### config.mk
export PLATFORM = ihp-sg13g2
export DESIGN_NAME = dtc_class_inverter_flat
export DESIGN_NICKNAME = d
export VERILOG_FILES = /design/src/rtl/dtc_class_inverter_if.sv /design/src/rtl/dtc_class_inverter.sv /design/src/flat_wrapper.sv
export SDC_FILE = /design/constraint.sdc
export NUM_CORES = 1
export LEC_CHECK = 0
export BUFFER_PORTS_ARGS = -buffer_cell sg13g2_buf_4
export CAP_MARGIN = 20
export CORE_UTILIZATION = 45
export CTS_CLUSTER_DIAMETER = 100
export DETAILED_ROUTE_END_ITERATION = 10
export GPL_TIMING_DRIVEN = 1
export PLACE_DENSITY = 0.69
export SLEW_MARGIN = 40
export SYNTH_ARGS = -nofsm -noshare
export SYNTH_HDL_FRONTEND = slang
export SYNTH_SLANG_ARGS = --single-unit
### constraint.sdc
create_clock -name clk -period 1.3 [get_ports clk]
set_input_delay 0.195 -clock clk [delete_from_list [all_inputs] [get_ports clk]]
set_output_delay 0.195 -clock clk [all_outputs]
set_load 0.01 [all_outputs]
### src/rtl/dtc_class_inverter_if.sv
// ---------------------------------------------------------------------------
// dtc_class_inverter_if
// Bundles the request/response handshakes and the classifier drive/return
// pair of the decision-tree class inverter.
//
// Signals:
//   req_valid / req_ready / req_class    : request handshake, target class
//   resp_valid / resp_ready              : response handshake
//   resp_found / resp_vec                : search result (lowest match)
//   resp_count                           : match count (only with DTC_INV_COUNT_EN)
//   cls_inp                              : candidate driven to the classifier
//   cls_outp                             : classifier class for cls_inp
//
// Modports:
//   slave  : the inverter itself
//   master : the requester / classifier side
//
// Optional build macro: DTC_INV_COUNT_EN adds resp_count.
// ---------------------------------------------------------------------------
interface dtc_class_inverter_if #(
    parameter int IN_W  = 12,
    parameter int OUT_W = 3
);
    logic             req_valid;
    logic             req_ready;
    logic [OUT_W-1:0] req_class;
    logic             resp_valid;
    logic             resp_ready;
    logic             resp_found;
    logic [IN_W-1:0]  resp_vec;
`ifdef DTC_INV_COUNT_EN
    logic [IN_W:0]    resp_count;
`endif
    logic [IN_W-1:0]  cls_inp;
    logic [OUT_W-1:0] cls_outp;

`ifdef DTC_INV_COUNT_EN
    modport slave (
        input  req_valid, req_class, resp_ready, cls_outp,
        output req_ready, resp_valid, resp_found, resp_vec, resp_count, cls_inp
    );
    modport master (
        output req_valid, req_class, resp_ready, cls_outp,
        input  req_ready, resp_valid, resp_found, resp_vec, resp_count, cls_inp
    );
`else
    modport slave (
        input  req_valid, req_class, resp_ready, cls_outp,
        output req_ready, resp_valid, resp_found, resp_vec, cls_inp
    );
    modport master (
        output req_valid, req_class, resp_ready, cls_outp,
        input  req_ready, resp_valid, resp_found, resp_vec, cls_inp
    );
`endif
endinterface

### src/rtl/dtc_class_inverter.sv
// ---------------------------------------------------------------------------
// dtc_class_inverter
// Sequential inverse of a combinational decision-tree classifier. Given a
// requested class code it sweeps the classifier input space one candidate
// per cycle (driving an external classifier through cls_inp / cls_outp) and
// returns the lowest input vector mapped to that class.
//
// Ports:
//   clk  : clock, rising edge
//   rst  : asynchronous active-high reset
//   bus  : dtc_class_inverter_if.slave
//          req_valid/req_ready/req_class   request handshake
//          resp_valid/resp_ready           response handshake
//          resp_found/resp_vec             result (vec = 0 when not found)
//          resp_count                      match count (DTC_INV_COUNT_EN)
//          cls_inp/cls_outp                classifier drive / result
//
// Optional build macro: DTC_INV_COUNT_EN
//   Defined   : always sweeps the full space, counts every match in
//               resp_count, resp_vec still holds the lowest match.
//   Undefined : search stops at the first match.
// ---------------------------------------------------------------------------
module dtc_class_inverter #(
    parameter int IN_W  = 12,
    parameter int OUT_W = 3
) (
    input  logic                  clk,
    input  logic                  rst,
    dtc_class_inverter_if.slave   bus
);

    typedef enum logic [1:0] {
        IDLE   = 2'd0,
        SEARCH = 2'd1,
        RESP   = 2'd2
    } state_t;

    // One extra bit so the terminal compare never aliases a wrapped value.
    localparam logic [IN_W:0] CAND_LAST = {1'b0, {IN_W{1'b1}}};

    state_t           state;
    state_t           state_next;
    logic [IN_W:0]    cand;
    logic [OUT_W-1:0] target;
    logic             found;
    logic [IN_W-1:0]  vec;
`ifdef DTC_INV_COUNT_EN
    logic [IN_W:0]    count;
`endif

    logic match;
    logic last;

    // The classifier result only matters while sweeping.
    assign match = (state == SEARCH) && (bus.cls_outp == target);
    assign last  = (cand == CAND_LAST);

    // State register
    always_ff @(posedge clk or posedge rst) begin
        if (rst) begin
            state <= IDLE;
        end else begin
            state <= state_next;
        end
    end

    // Next-state logic
    always_comb begin
        state_next = state;
        case (state)
            IDLE: begin
                if (bus.req_valid) begin
                    state_next = SEARCH;
                end
            end
            SEARCH: begin
`ifdef DTC_INV_COUNT_EN
                if (last) begin
                    state_next = RESP;
                end
`else
                if (match || last) begin
                    state_next = RESP;
                end
`endif
            end
            RESP: begin
                if (bus.resp_ready) begin
                    state_next = IDLE;
                end
            end
            default: state_next = IDLE;
        endcase
    end

    // Candidate counter, target and result registers
    always_ff @(posedge clk or posedge rst) begin
        if (rst) begin
            cand   <= '0;
            target <= '0;
            found  <= 1'b0;
            vec    <= '0;
`ifdef DTC_INV_COUNT_EN
            count  <= '0;
`endif
        end else begin
            case (state)
                IDLE: begin
                    if (bus.req_valid) begin
                        target <= bus.req_class;
                        cand   <= '0;
                        // Clearing here makes the not-found result fall out
                        // naturally: nothing is written during a failed sweep.
                        found  <= 1'b0;
                        vec    <= '0;
`ifdef DTC_INV_COUNT_EN
                        count  <= '0;
`endif
                    end
                end
                SEARCH: begin
`ifdef DTC_INV_COUNT_EN
                    if (match) begin
                        count <= count + 1'b1;
                        if (!found) begin
                            found <= 1'b1;
                            vec   <= cand[IN_W-1:0];
                        end
                    end
                    if (!last) begin
                        cand <= cand + 1'b1;
                    end
`else
                    if (match) begin
                        found <= 1'b1;
                        vec   <= cand[IN_W-1:0];
                    end else if (!last) begin
                        cand <= cand + 1'b1;
                    end
`endif
                end
                default: ;
            endcase
        end
    end

    // All outputs come straight from registers: no req->resp or
    // resp_ready->req_ready combinational path.
    assign bus.req_ready  = (state == IDLE);
    assign bus.resp_valid = (state == RESP);
    assign bus.resp_found = found;
    assign bus.resp_vec   = vec;
    assign bus.cls_inp    = cand[IN_W-1:0];
`ifdef DTC_INV_COUNT_EN
    assign bus.resp_count = count;
`endif

endmodule

### src/flat_wrapper.sv
// flat-port wrapper written by rule: the top's interface ports become plain ports
module dtc_class_inverter_flat 
#(
    parameter int IN_W  = 12,
    parameter int OUT_W = 3
)
  (clk, rst, bus_req_valid, bus_req_class, bus_resp_ready, bus_cls_outp, bus_req_ready, bus_resp_valid, bus_resp_found, bus_resp_vec, bus_cls_inp);
  dtc_class_inverter_if #(.IN_W(IN_W), .OUT_W(OUT_W)) bus_i ();
  input  logic clk;
  input  logic rst;
  input wire logic [$bits(bus_i.req_valid)-1:0] bus_req_valid;
  input wire logic [$bits(bus_i.req_class)-1:0] bus_req_class;
  input wire logic [$bits(bus_i.resp_ready)-1:0] bus_resp_ready;
  input wire logic [$bits(bus_i.cls_outp)-1:0] bus_cls_outp;
  output wire logic [$bits(bus_i.req_ready)-1:0] bus_req_ready;
  output wire logic [$bits(bus_i.resp_valid)-1:0] bus_resp_valid;
  output wire logic [$bits(bus_i.resp_found)-1:0] bus_resp_found;
  output wire logic [$bits(bus_i.resp_vec)-1:0] bus_resp_vec;
  output wire logic [$bits(bus_i.cls_inp)-1:0] bus_cls_inp;
  assign bus_i.req_valid = bus_req_valid;
  assign bus_i.req_class = bus_req_class;
  assign bus_i.resp_ready = bus_resp_ready;
  assign bus_i.cls_outp = bus_cls_outp;
  assign bus_req_ready = bus_i.req_ready;
  assign bus_resp_valid = bus_i.resp_valid;
  assign bus_resp_found = bus_i.resp_found;
  assign bus_resp_vec = bus_i.resp_vec;
  assign bus_cls_inp = bus_i.cls_inp;
  dtc_class_inverter #(.IN_W(IN_W), .OUT_W(OUT_W)) u_core (.clk(clk), .rst(rst), .bus(bus_i));
endmodule
**Yosys cells after proc, flatten, opt, wreduce, memory -nomap -nowiden**

Cells that the tools add are included.

- Register bits after elaboration: 31
- Input port bits: 10
- Output and inout port bits: 27

- Add/subtract/negate cells: 1
- Equality and inequality tests: 10
- Multiplexer cells: 14
- Reductions and logical operators: 8

Operator list:

| cell | number |
|---|---|
| 2-to-1 mux 13 bit | 3 |
| case mux 13 bit (2 select lines) | 1 |
| 2-to-1 mux 12 bit | 2 |
| case mux 12 bit (2 select lines) | 1 |
| adder 13 x 1 -> 13 bit (second input constant) | 1 |
| equality test 13 x 12 -> 1 bit (second input constant) | 1 |
| != test 2 bit (second input constant) | 5 |
| 2-to-1 mux 2 bit | 3 |
| case mux 2 bit (3 select lines) | 1 |
| AND reduction 3 bit | 2 |
| AND reduction 4 bit | 1 |
| equality test 3 bit | 1 |
| equality test 2 x 1 -> 1 bit (second input constant) | 1 |
| equality test 2 bit (second input constant) | 1 |
| zero test 2 bit | 1 |
| 2-to-1 mux 1 bit | 2 |
| != test 2 x 1 -> 1 bit (second input constant) | 1 |
| case mux 1 bit (2 select lines) | 1 |
| AND reduction 2 bit | 1 |
| nonzero test 2 bit | 1 |
| logical AND 1 bit | 1 |
| logical OR 1 bit | 1 |

**Longest topological paths before layout**

Gate-level depths: netlist of the first run.

- Depth in word-level cells: 5
- Mapped depth: 7
- Gate-level depth less buffers: 5

**Least setup slack after synthesis of the first run**

Ideal clock, no wire load.

- Path type: register to register
- Start point: register u_core.cand[1]
- End point: register u_core.cand[10]
- Library setup time: 0.115 ns
- Data arrival time: 0.910 ns
- Required time: 1.185 ns
- Slack: 0.275 ns
- Stages on the path, launching flop included: 6
- Buffers on the path: 0
- Cell sequence: dfrbpq_1 nand3_1 nor4_2 nand4_1 mux2_1 inv_2

- Longest elaborated chain between the ends: 4
- Elaborated cells between the ends (all ways): 7

Ends and longest elaborated chain:

| what | RTL line | text |
|---|---|---|
| from (decl) | dtc_class_inverter.sv:43 | `logic [IN_W:0] cand;` |
| from (signal assigned) | dtc_class_inverter.sv:138 | `cand <= cand + 1'b1;` |
| adder 13 x 1 -> 13 bit | dtc_class_inverter.sv:138 |  |
| 2-to-1 mux 13 bit | dtc_class_inverter.sv:137 | `end else if (!last) begin` |
| 2-to-1 mux 13 bit | dtc_class_inverter.sv:134 | `if (match) begin` |
| case mux 13 bit (2 select lines) | dtc_class_inverter.sv:107 | `case (state)` |

Parallel ways exist; a longest one is shown, timed or not. The select of a mux whose other input is x is not followed.
A chain may end at the register's enable or synchronous reset.

**Final worst setup path of the first run**

- Start point: register u_core.cand[2]
- End point: register u_core.cand[6]

The elaborated chain is that of the path after synthesis.

==> results.md, run 1 <==
* Post-layout util at 58.9%
* Mapped Cells at 170
* Commonest cells in the netlist: dfrbpq_1, o21ai_1, nand3_1
* N_diodes at 0
* 1st-iter DRT viols at 101
* Share of total power in the clock network at 15.9%
* Final setup violation count at 0
* Detailed Route WL at 5580 um
* WP data arrival at 1.26 ns
* Total placed cells including tap cells at 212
* Pwr dens at 857 nW/um^2
* Synth warn at 1
* CTS clk-pin slew, worst paths at 0.04 ns
* Vias in the first global route at 1387
* Crit path time final at 1.17 ns
* Initial Util at 47.6%
* # rows at 20
* PortBufs at 36
* Tcrit/Tclk final at 89.8%
* Die height at 115 um
* Tapcells at 0
* Area growth syn-to-layout at 23.7%
* Core Region at 5990 um^2
* Max Freq at 856 MHz
* Worst hold path class: primary input to flop
* Drt first pass iters at 4
* Clock Latency Late Sink at 0.22 ns
* CTS buffer count at 9
* Setup ws final at 0.132 ns
* Share of layout cells above drive strength 1 at 24.8%
* Hold-fix buffers at CTS at 0
* Vias at 1364
* Post-DP HPWL at 4370 um
* CP max FO at 5
* Mean post-synth cell area at 16.8 um^2
* Final Max Slew Viols at 0
* Sum Neg Setup Slack at 0 ns
* Most numerous cell in the Yosys netlist: dfrbpq_1
* CP endpoint: u_core.cand[6]
* Status: finished clean
* Final Power at 0.00302 W
* Crit path kind: flop to flop
* Combinational share of power at 29.5%
* Leak at 176 nW
* Reg2reg start: u_core.cand[2]
* Dpl ws at 0.108 ns
* R2R cell count at 6
* Via-to-Cell Ratio at 6.14
* Clock buffer depth at 2
* RD Place Congestion at 0.505
* Peak supply drop at 0.00751 V
* CTS resizes at 0
* Io pins at 37
* CP startpoint kind: flop
* Post-synthesis register bit count at 31
* Worst Setup End Kind: flop
* Root Driver: buf_4
* Post-CTS Setup Inserts at 0
* Slew @ Worst Pin at 0.229 ns
* CTS tree: done
* Max Cap Viol at 0
* First-pass GRT wire length at 8820 um
* WL per Instance at 25.1 um
* Reg2Reg Setup Slack at 0.13 ns
* Clock Skews at 0.00727 ns
* Synthesized cell area at 2850 um^2
* Internal power at 0.00223 W
* Dominant cells by area after synthesis: dfrbpq_1, o21ai_1, nand3_1, buf_1, nand2_1
* Nets at 233
* Initial antenna violation count at 0
* Pin count of the biggest net entering global routing at 9
* Pins over their fanout limit at 0
* Top FF cell, synth: dfrbpq_1
* Worst Setup SP: u_core.cand[2]
* Final hold viol count at 0
* DR DRC count at 0
* Slew margin rel. at 90.9%
* GRT overflow at 0
* H-tree depth at 3
* Sequential share of power at 54.7%
* GRT Util Overall at 6.26%
* Yosys top cell area share at 53.2%
* Fillers at 331
* Die X at 115 um
* Hold wc startpoint: bus_req_class[0]
* DIE AREA at 13100 um^2
* Reg2reg end: u_core.cand[6]
* Sequential fraction of the synthesis area at 53.2%
* Clock sink count at 31
* Non-Filler Instances at 222
* Area leader, netlist: dfrbpq_1
* Unrepaired setup endpoints after global routing: no
* Cell variety after synth at 29
* Sw Share at 26.3%
* Net Sw Power at 0.000795 W
* CP required at 1.39 ns
* Syn nets at 180
* Post-DRT Antenna Nets at 0
-- state kept, by name, summed over array words and instances, names as in the netlist --
register	cells
u_core.cand	13
u_core.bus.resp_found	1
u_core.target	3
u_core.bus.resp_vec	12
u_core.state	2
-- metal layers --
layer,wire [um],GRT usage (%),vias to the layer above
Metal4,120,0,2
Metal3,2500,10.2,38
Metal1,-,-,706
Metal5,4,0,-
Metal2,2950,15.5,618
-- critical path: stages, from the launching register on --
cell      delay [ns]
dfrbpq_1        0.23
and4_2          0.22
buf_1           0.12
nand2_1         0.11
nor2_1          0.09
mux2_1          0.18
o21ai_1         0.09
-- how the worst min path moves through the flow --
stage | endpoint | slack (ns) | depth (start not counted)
after floorplan | u_core.cand[12] | 0.26 | 2
after global placement | u_core.cand[12] | 0.27 | 2
after detailed placement | u_core.bus.resp_vec[11] | 0.28 | 2
after CTS | u_core.target[2] | 0.17 | 2
after global routing | u_core.target[0] | 0.16 | 2
final | u_core.target[0] | 0.18 | 2
-- layout by cell type (no fill, tap or decap) --
| master | n |
|---|---|
| buf_1 | 24 |
| nand3_1 | 20 |
| or2_1 | 1 |
| nand2_2 | 1 |
| nand2b_1 | 2 |
| nand3b_1 | 1 |
| or3_2 | 3 |
| xnor2_1 | 3 |
| nor2b_1 | 3 |
| a22oi_1 | 7 |
| buf_8 | 1 |
| nand2_1 | 14 |
| a21o_1 | 1 |
| mux2_1 | 5 |
| nand4_1 | 4 |
| nor2_1 | 4 |
| inv_2 | 1 |
| buf_2 | 2 |
| and2_1 | 1 |
| or3_1 | 4 |
| and3_1 | 1 |
| nor4_2 | 1 |
| and4_2 | 1 |
| a21oi_1 | 3 |
| dfrbpq_1 | 31 |
| inv_1 | 15 |
| buf_4 | 45 |
| o21ai_1 | 22 |
| and4_1 | 1 |
-- metrics by stage --
step | hold slack, ns | instance area [um^2]
final | 0.176 | 3530
after global routing | 0.159 | 3530
after CTS | 0.169 | 3530
after detailed placement | 0.283 | 3390
after global placement | 0.271 | 3390
after floorplan | 0.258 | 2850
-- final cells by class --
cell class	count	area, um^2	area share [%]
sequential	31	1520	43.0
multi-input combinational	103	1050	29.8
timing repair buffer	63	738	20.9
clock buffer	9	131	3.70
inverter	15	83.5	2.37
clock inverter	1	5.44	0.154
-- cells by family (layout without fill, tap and decap cells) --
logic type	Yosys count	after routing	share of synthesized area (%)
compound gates	33	33	11.1
xor+xnor	3	3	1.53
buf+inv	36	88	9.86
flops	31	31	53.2
mux	5	5	3.18
simple gates	62	62	21.1
-- power by group through the flow --
stage | registers, W | clock network, W | logic [W]
floorplan | 0.00165 | 0 | 0.000613
global placement | 0.00166 | 0 | 0.000875
detailed placement | 0.00167 | 0 | 0.000888
CTS | 0.00166 | 0.000488 | 0.000893
global route | 0.00167 | 0.000529 | 0.000979
finish | 0.00165 | 0.000480 | 0.000891
Power figures use the tool's default switching activity.
==> run 2, diff against run 1 <==
--- a/config.mk
+++ b/config.mk
@@ -12,6 +12,7 @@
 export DETAILED_ROUTE_END_ITERATION = 10
 export GPL_TIMING_DRIVEN = 1
 export PLACE_DENSITY = 0.69
+export REMOVE_ABC_BUFFERS = 1
 export SLEW_MARGIN = 40
 export SYNTH_ARGS = -nofsm -noshare
 export SYNTH_HDL_FRONTEND = slang
==> results.md, run 2 (same netlist as run 1, synthesis figures left out) <==
* Final setup violation count at 0 (unchanged)
* Tapcells at 0 (unchanged)
* Via-to-Cell Ratio at 6.12 (was 6.14)
* First-pass GRT wire length at 8900 um (was 8820 um)
* CTS clk-pin slew, worst paths at 0.04 ns (about the same)
* Worst hold path class: primary input to flop (unchanged)
* Reg2Reg Setup Slack at 0.15 ns (was 0.13 ns)
* Area growth syn-to-layout at 23.4% (was 23.7%)
* Final Max Slew Viols at 0 (unchanged)
* Commonest non-fill, non-tap cell in the layout: buf_4 (unchanged)
* Leak at 174 nW (was 176 nW)
* Crit path kind: flop to flop (unchanged)
* Slew @ Worst Pin at 0.228 ns (was 0.229 ns)
* Vias in the first global route at 1396 (was 1387)
* Vias at 1346 (was 1364)
* Clock buffer depth at 2 (unchanged)
* Die height at 115 um (unchanged)
* CTS tree: done (unchanged)
* Largest register by flop count: u_core.cand (unchanged)
* Commonest non-fill, non-tap cells in the layout: buf_4, dfrbpq_1, o21ai_1 (was buf_4, dfrbpq_1, buf_1)
* Initial Util at 47.6% (unchanged)
* Dpl ws at 0.112 ns (was 0.108 ns)
* Pin count of the biggest net entering global routing at 9 (unchanged)
* CTS buffer count at 9 (unchanged)
* Detailed Route WL at 5510 um (was 5580 um)
* GRT overflow at 0 (unchanged)
* 1st-iter DRT viols at 77 (was 101)
* Wl on Metal2 at 2910 um (was 2950 um)
* # rows at 20 (unchanged)
* Core Region at 5990 um^2 (unchanged)
* Max reg flops at 13 (unchanged)
* Peak supply drop at 0.0123 V (was 0.00751 V)
* WP data arrival at 1.24 ns (was 1.26 ns)
* N_diodes at 0 (unchanged)
* Worst Setup End Kind: flop (unchanged)
* DIE AREA at 13100 um^2 (unchanged)
* Share of layout cells above drive strength 1 at 25.9% (was 24.8%)
* Nets at 231 (was 233)
* Clock Skews at 0.00554 ns (was 0.00727 ns)
* PortBufs at 36 (unchanged)
* Status: finished clean (unchanged)
* CP startpoint kind: flop (unchanged)
* Unrepaired setup endpoints after global routing: no (unchanged)
* H-tree depth at 3 (unchanged)
* Sum Neg Setup Slack at 0 ns (unchanged)
* Drt first pass iters at 4 (unchanged)
* Clock Latency Late Sink at 0.22 ns (about the same)
* Root Driver: buf_4 (unchanged)
* CP required at 1.39 ns (about the same)
* Io pins at 37 (unchanged)
* CP max FO at 8 (was 5)
* Routed wl Metal4 at 115 um (was 120 um)
* GRT Util Overall at 6.37% (was 6.26%)
* Crit path time final at 1.15 ns (was 1.17 ns)
* DR DRC count at 0 (unchanged)
* WL per Instance at 25.1 um (about the same)
* Clock sink count at 31 (unchanged)
* Final hold viol count at 0 (unchanged)
* Slew margin rel. at 90.9% (about the same)
* Max Freq at 870 MHz (was 856 MHz)
* Die X at 115 um (unchanged)
* Pins over their fanout limit at 0 (unchanged)
* Setup ws final at 0.151 ns (was 0.132 ns)
* WL Metal3 at 2490 um (was 2500 um)
* Tcrit/Tclk final at 88.4% (was 89.8%)
* Max Cap Viol at 0 (unchanged)
* Post-DRT Antenna Nets at 0 (unchanged)
* Post-DP HPWL at 4450 um (was 4370 um)
* Initial antenna violation count at 0 (unchanged)
* Pwr dens at 851 nW/um^2 (was 857 nW/um^2)
* Highest routed layer: Metal4 (was Metal5)
* RD Place Congestion at 0.509 (was 0.505)
[run 2: cell types whose count changed in the layout (fill, tap and decap cells not counted)]
cell	change
buf_8	-1
buf_4	+3
buf_1	-4
[run 2: metal layers]
layer / global-route usage (%) / vias to the layer above
Metal1: - / 698
Metal2: 16.7 / 627
Metal3: 9.60 / 21
Metal4: 0 / 0
Metal5: 0 / -
[run 2: layout make-up]
type / count / area [um^2]
clock inverters: 1 / 5.44
fillers: 332 / 2470
flip-flops and latches: 31 / 1520
repair buffers: 61 / 729
inverters: 15 / 83.5
clock buffers: 9 / 131
multi-input cells: 103 / 1050
[run 2: metrics by stage]
step / cell area, um^2 / hold slack, ns / instances / total power [W] / util [%]
floorplan: 2650 / 0.258 / 149 / 0.00212 / -
global placement: 3380 / 0.272 / 210 / 0.00250 / 56.5
detailed placement: 3380 / 0.282 / 210 / 0.00254 / 56.5
CTS: 3520 / 0.165 / 220 / 0.00301 / 58.8
global route: 3520 / 0.155 / 220 / 0.00318 / 58.8
finish: 3520 / 0.174 / 220 / 0.00300 / 58.8
[run 2: what timing repair did]
action | CTS | global route
hold buffers | 0 | 0
setup endpoints to repair | 0 | 5
resized for setup | 0 | 1
setup buffers | 0 | 0
[run 2: worst paths after layout]
path,endpoint,cells past startpoint,start
max,u_core.cand[8],6,u_core.cand[1]
min,u_core.target[1],2,bus_req_class[1]
max reg2reg,u_core.cand[8],6,u_core.cand[1]
min reg2reg,u_core.bus.resp_vec[9],2,u_core.bus.resp_vec[9]
max in group asynchronous,u_core.bus.resp_vec[5],4,rst
min in group asynchronous,u_core.bus.resp_vec[9],2,rst
[run 2: worst max-delay path: stages, from the launching register on]
cell      delay, ns
dfrbpq_1       0.23
and4_2         0.23
nand4_1        0.15
nand3_1        0.09
buf_2          0.14
a22oi_1        0.08
o21ai_1        0.09
[run 2: where the power goes]
group	internal [W]	switching, W	total, W
clock network	0.000255	0.000220	0.000475
registers	0.00155	0.0000955	0.00165
logic	0.000395	0.000477	0.000873
==> run 3, diff against run 2 <==
--- a/config.mk
+++ b/config.mk
@@ -11,7 +11,7 @@
 export CTS_CLUSTER_DIAMETER = 100
 export DETAILED_ROUTE_END_ITERATION = 10
 export GPL_TIMING_DRIVEN = 1
-export PLACE_DENSITY = 0.69
+export PLACE_DENSITY = 0.65
 export REMOVE_ABC_BUFFERS = 1
 export SLEW_MARGIN = 40
 export SYNTH_ARGS = -nofsm -noshare
==> constraint.sdc (replaced) <==
create_clock -name clk -period 1.4 [get_ports clk]
set_input_delay 0.21 -clock clk [delete_from_list [all_inputs] [get_ports clk]]
set_output_delay 0.21 -clock clk [all_outputs]
set_load 0.01 [all_outputs]
==> results.md, run 3 (same netlist as run 1, synthesis figures left out) <==
* Die X at 115 um (unchanged)
* WP data arrival at 1.30 ns (was 1.24 ns)
* # rows at 20 (unchanged)
* Post-DP HPWL at 4150 um (was 4450 um)
* Share of layout cells above drive strength 1 at 25.8% (was 25.9%)
* Post-CTS Setup Inserts at 0 (unchanged)
* Largest register by flop count: u_core.cand (unchanged)
* Sw Share at 26.6% (was 26.5%)
* Max Cap Viol at 0 (unchanged)
* Max Freq at 825 MHz (was 870 MHz)
* Pins over their fanout limit at 0 (unchanged)
* DR DRC count at 0 (unchanged)
* CP required at 1.49 ns (was 1.39 ns)
* Slew margin rel. at 90.5% (was 90.9%)
* Status: finished clean (unchanged)
* Crit path kind: flop to flop (unchanged)
* Final hold viol count at 0 (unchanged)
* CTS buffer count at 9 (unchanged)
* DIE AREA at 13100 um^2 (unchanged)
* Wl on Metal2 at 2720 um (was 2910 um)
* Reg2Reg Setup Slack at 0.19 ns (was 0.15 ns)
* Share of total power in the clock network at 16.4% (was 15.9%)
* Max reg flops at 13 (unchanged)
* Die height at 115 um (unchanged)
* Pwr dens at 800 nW/um^2 (was 851 nW/um^2)
* Worst Setup SP: u_core.cand[1] (unchanged)
* Crit path time final at 1.21 ns (was 1.15 ns)
* Tapcells at 0 (unchanged)
* Clock Skews at 0.0102 ns (was 0.00554 ns)
* CP max FO at 7 (was 8)
* Io pins at 37 (unchanged)
* Via-to-Cell Ratio at 6.12 (about the same)
* WL Metal3 at 2520 um (was 2490 um)
* CTS resizes at 0 (unchanged)
* Clock Latency Late Sink at 0.22 ns (about the same)
* Routed wl Metal4 at 100 um (was 115 um)
* GRT overflow at 0 (unchanged)
* Internal power at 0.00202 W (was 0.00220 W)
* Leak at 177 nW (was 174 nW)
* Worst hold path class: primary input to flop (unchanged)
* Hold-fix buffers at CTS at 0 (unchanged)
* Sum Neg Setup Slack at 0 ns (unchanged)
* Final Max Slew Viols at 0 (unchanged)
* CP startpoint kind: flop (unchanged)
* Sequential share of power at 55.6% (was 55.0%)
* Drt first pass iters at 4 (unchanged)
* Clock buffer depth at 2 (unchanged)
* N_diodes at 0 (unchanged)
* Nets at 224 (was 231)
* Detailed Route WL at 5340 um (was 5510 um)
* RD Place Congestion at 0.507 (was 0.509)
* Dpl ws at 0.212 ns (was 0.112 ns)
* Initial antenna violation count at 0 (unchanged)
* Pin count of the biggest net entering global routing at 9 (unchanged)
* Tcrit/Tclk final at 86.6% (was 88.4%)
* Commonest non-fill, non-tap cell in the layout: buf_4 (unchanged)
* Commonest non-fill, non-tap cells in the layout: buf_4, dfrbpq_1, o21ai_1 (unchanged)
* Unrepaired setup endpoints after global routing: no (unchanged)
* Combinational share of power at 28.0% (was 29.1%)
* Net Sw Power at 0.000735 W (was 0.000793 W)
* CTS clk-pin slew, worst paths at 0.04 ns (about the same)
* H-tree depth at 3 (unchanged)
* CTS tree: done (unchanged)
* R2R cell count at 6 (unchanged)
* Post-DRT Antenna Nets at 0 (unchanged)
* 1st-iter DRT viols at 102 (was 77)
* Vias in the first global route at 1346 (was 1396)
* Core Region at 5990 um^2 (unchanged)
* PortBufs at 36 (unchanged)
* Setup ws final at 0.188 ns (was 0.151 ns)
* Slew @ Worst Pin at 0.239 ns (was 0.228 ns)
* WL per Instance at 25.1 um (about the same)
* Worst Setup End Kind: flop (unchanged)
* Root Driver: buf_4 (unchanged)
* Initial Util at 47.6% (unchanged)
* Area growth syn-to-layout at 20.9% (was 23.4%)
* Vias at 1304 (was 1346)
* Clock sink count at 31 (unchanged)
* Reg2reg start: u_core.cand[1] (unchanged)
* Reg2reg end: u_core.cand[4] (was u_core.cand[8])
* GRT Util Overall at 6.13% (was 6.37%)
* Peak supply drop at 0.00480 V (was 0.0123 V)
* CP endpoint: u_core.cand[4] (was u_core.cand[8])
* First-pass GRT wire length at 8550 um (was 8900 um)
* Final setup violation count at 0 (unchanged)
run 3: cell count changes in the layout (fill, tap and decap cells not counted):
cell / before / now
buf_2: 2 / 3
buf_4: 48 / 45
buf_1: 20 / 15
run 3: power by group through the flow:
stage | clock network, W | registers (W) | logic, W
global placement | 0 | 0.00154 | 0.000763
finish | 0.000453 | 0.00153 | 0.000773
floorplan | 0 | 0.00154 | 0.000423
CTS | 0.000463 | 0.00154 | 0.000783
detailed placement | 0 | 0.00155 | 0.000782
global route | 0.000505 | 0.00155 | 0.000856
run 3: worst min path at each step:
| stage | from | to | slack [ns] | depth (start not counted) |
|---|---|---|---|---|
| after floorplan | u_core.cand[12] | u_core.cand[12] | 0.26 | 2 |
| after global placement | u_core.cand[12] | u_core.cand[12] | 0.27 | 2 |
| after detailed placement | u_core.bus.resp_vec[6] | u_core.bus.resp_vec[6] | 0.29 | 2 |
| after global routing | bus_req_class[1] | u_core.target[1] | 0.17 | 2 |
| final | bus_req_class[1] | u_core.target[1] | 0.19 | 2 |
| after CTS | bus_req_class[1] | u_core.target[1] | 0.18 | 2 |
run 3: stage by stage:
step | std cells | utilization [%] | total power [W] | hold WS [ns] | instance area [um^2]
3_3_place_gp | 203 | 55.3 | 0.00230 | 0.272 | 3310
2_1_floorplan | 149 | - | 0.00197 | 0.258 | 2650
3_5_place_dp | 203 | 55.3 | 0.00233 | 0.285 | 3310
6_report | 213 | 57.6 | 0.00276 | 0.186 | 3450
5_1_grt | 213 | 57.6 | 0.00291 | 0.166 | 3450
4_1_cts | 213 | 57.6 | 0.00278 | 0.176 | 3450
run 3: critical path, stage by stage, from the launching register on:
cell	delay [ns]
dfrbpq_1	0.23
and4_2	0.24
nand4_1	0.16
nand3_1	0.13
buf_2	0.15
a21oi_1	0.08
o21ai_1	0.09
run 3: layer usage:
layer   part of all wire [%]  GRT usage, %
Metal3                    47          9.88
Metal4                   1.9             0
Metal2                    51          15.2
Metal5                     0             0
run 3: final cells by class:
class | count | area, um^2
Fill cell | 349 | 2540
Sequential cell | 31 | 1520
Multi-Input combinational cell | 103 | 1050
Timing Repair Buffer | 54 | 659
Clock buffer | 9 | 131
Inverter | 15 | 83.5
Clock inverter | 1 | 5.44
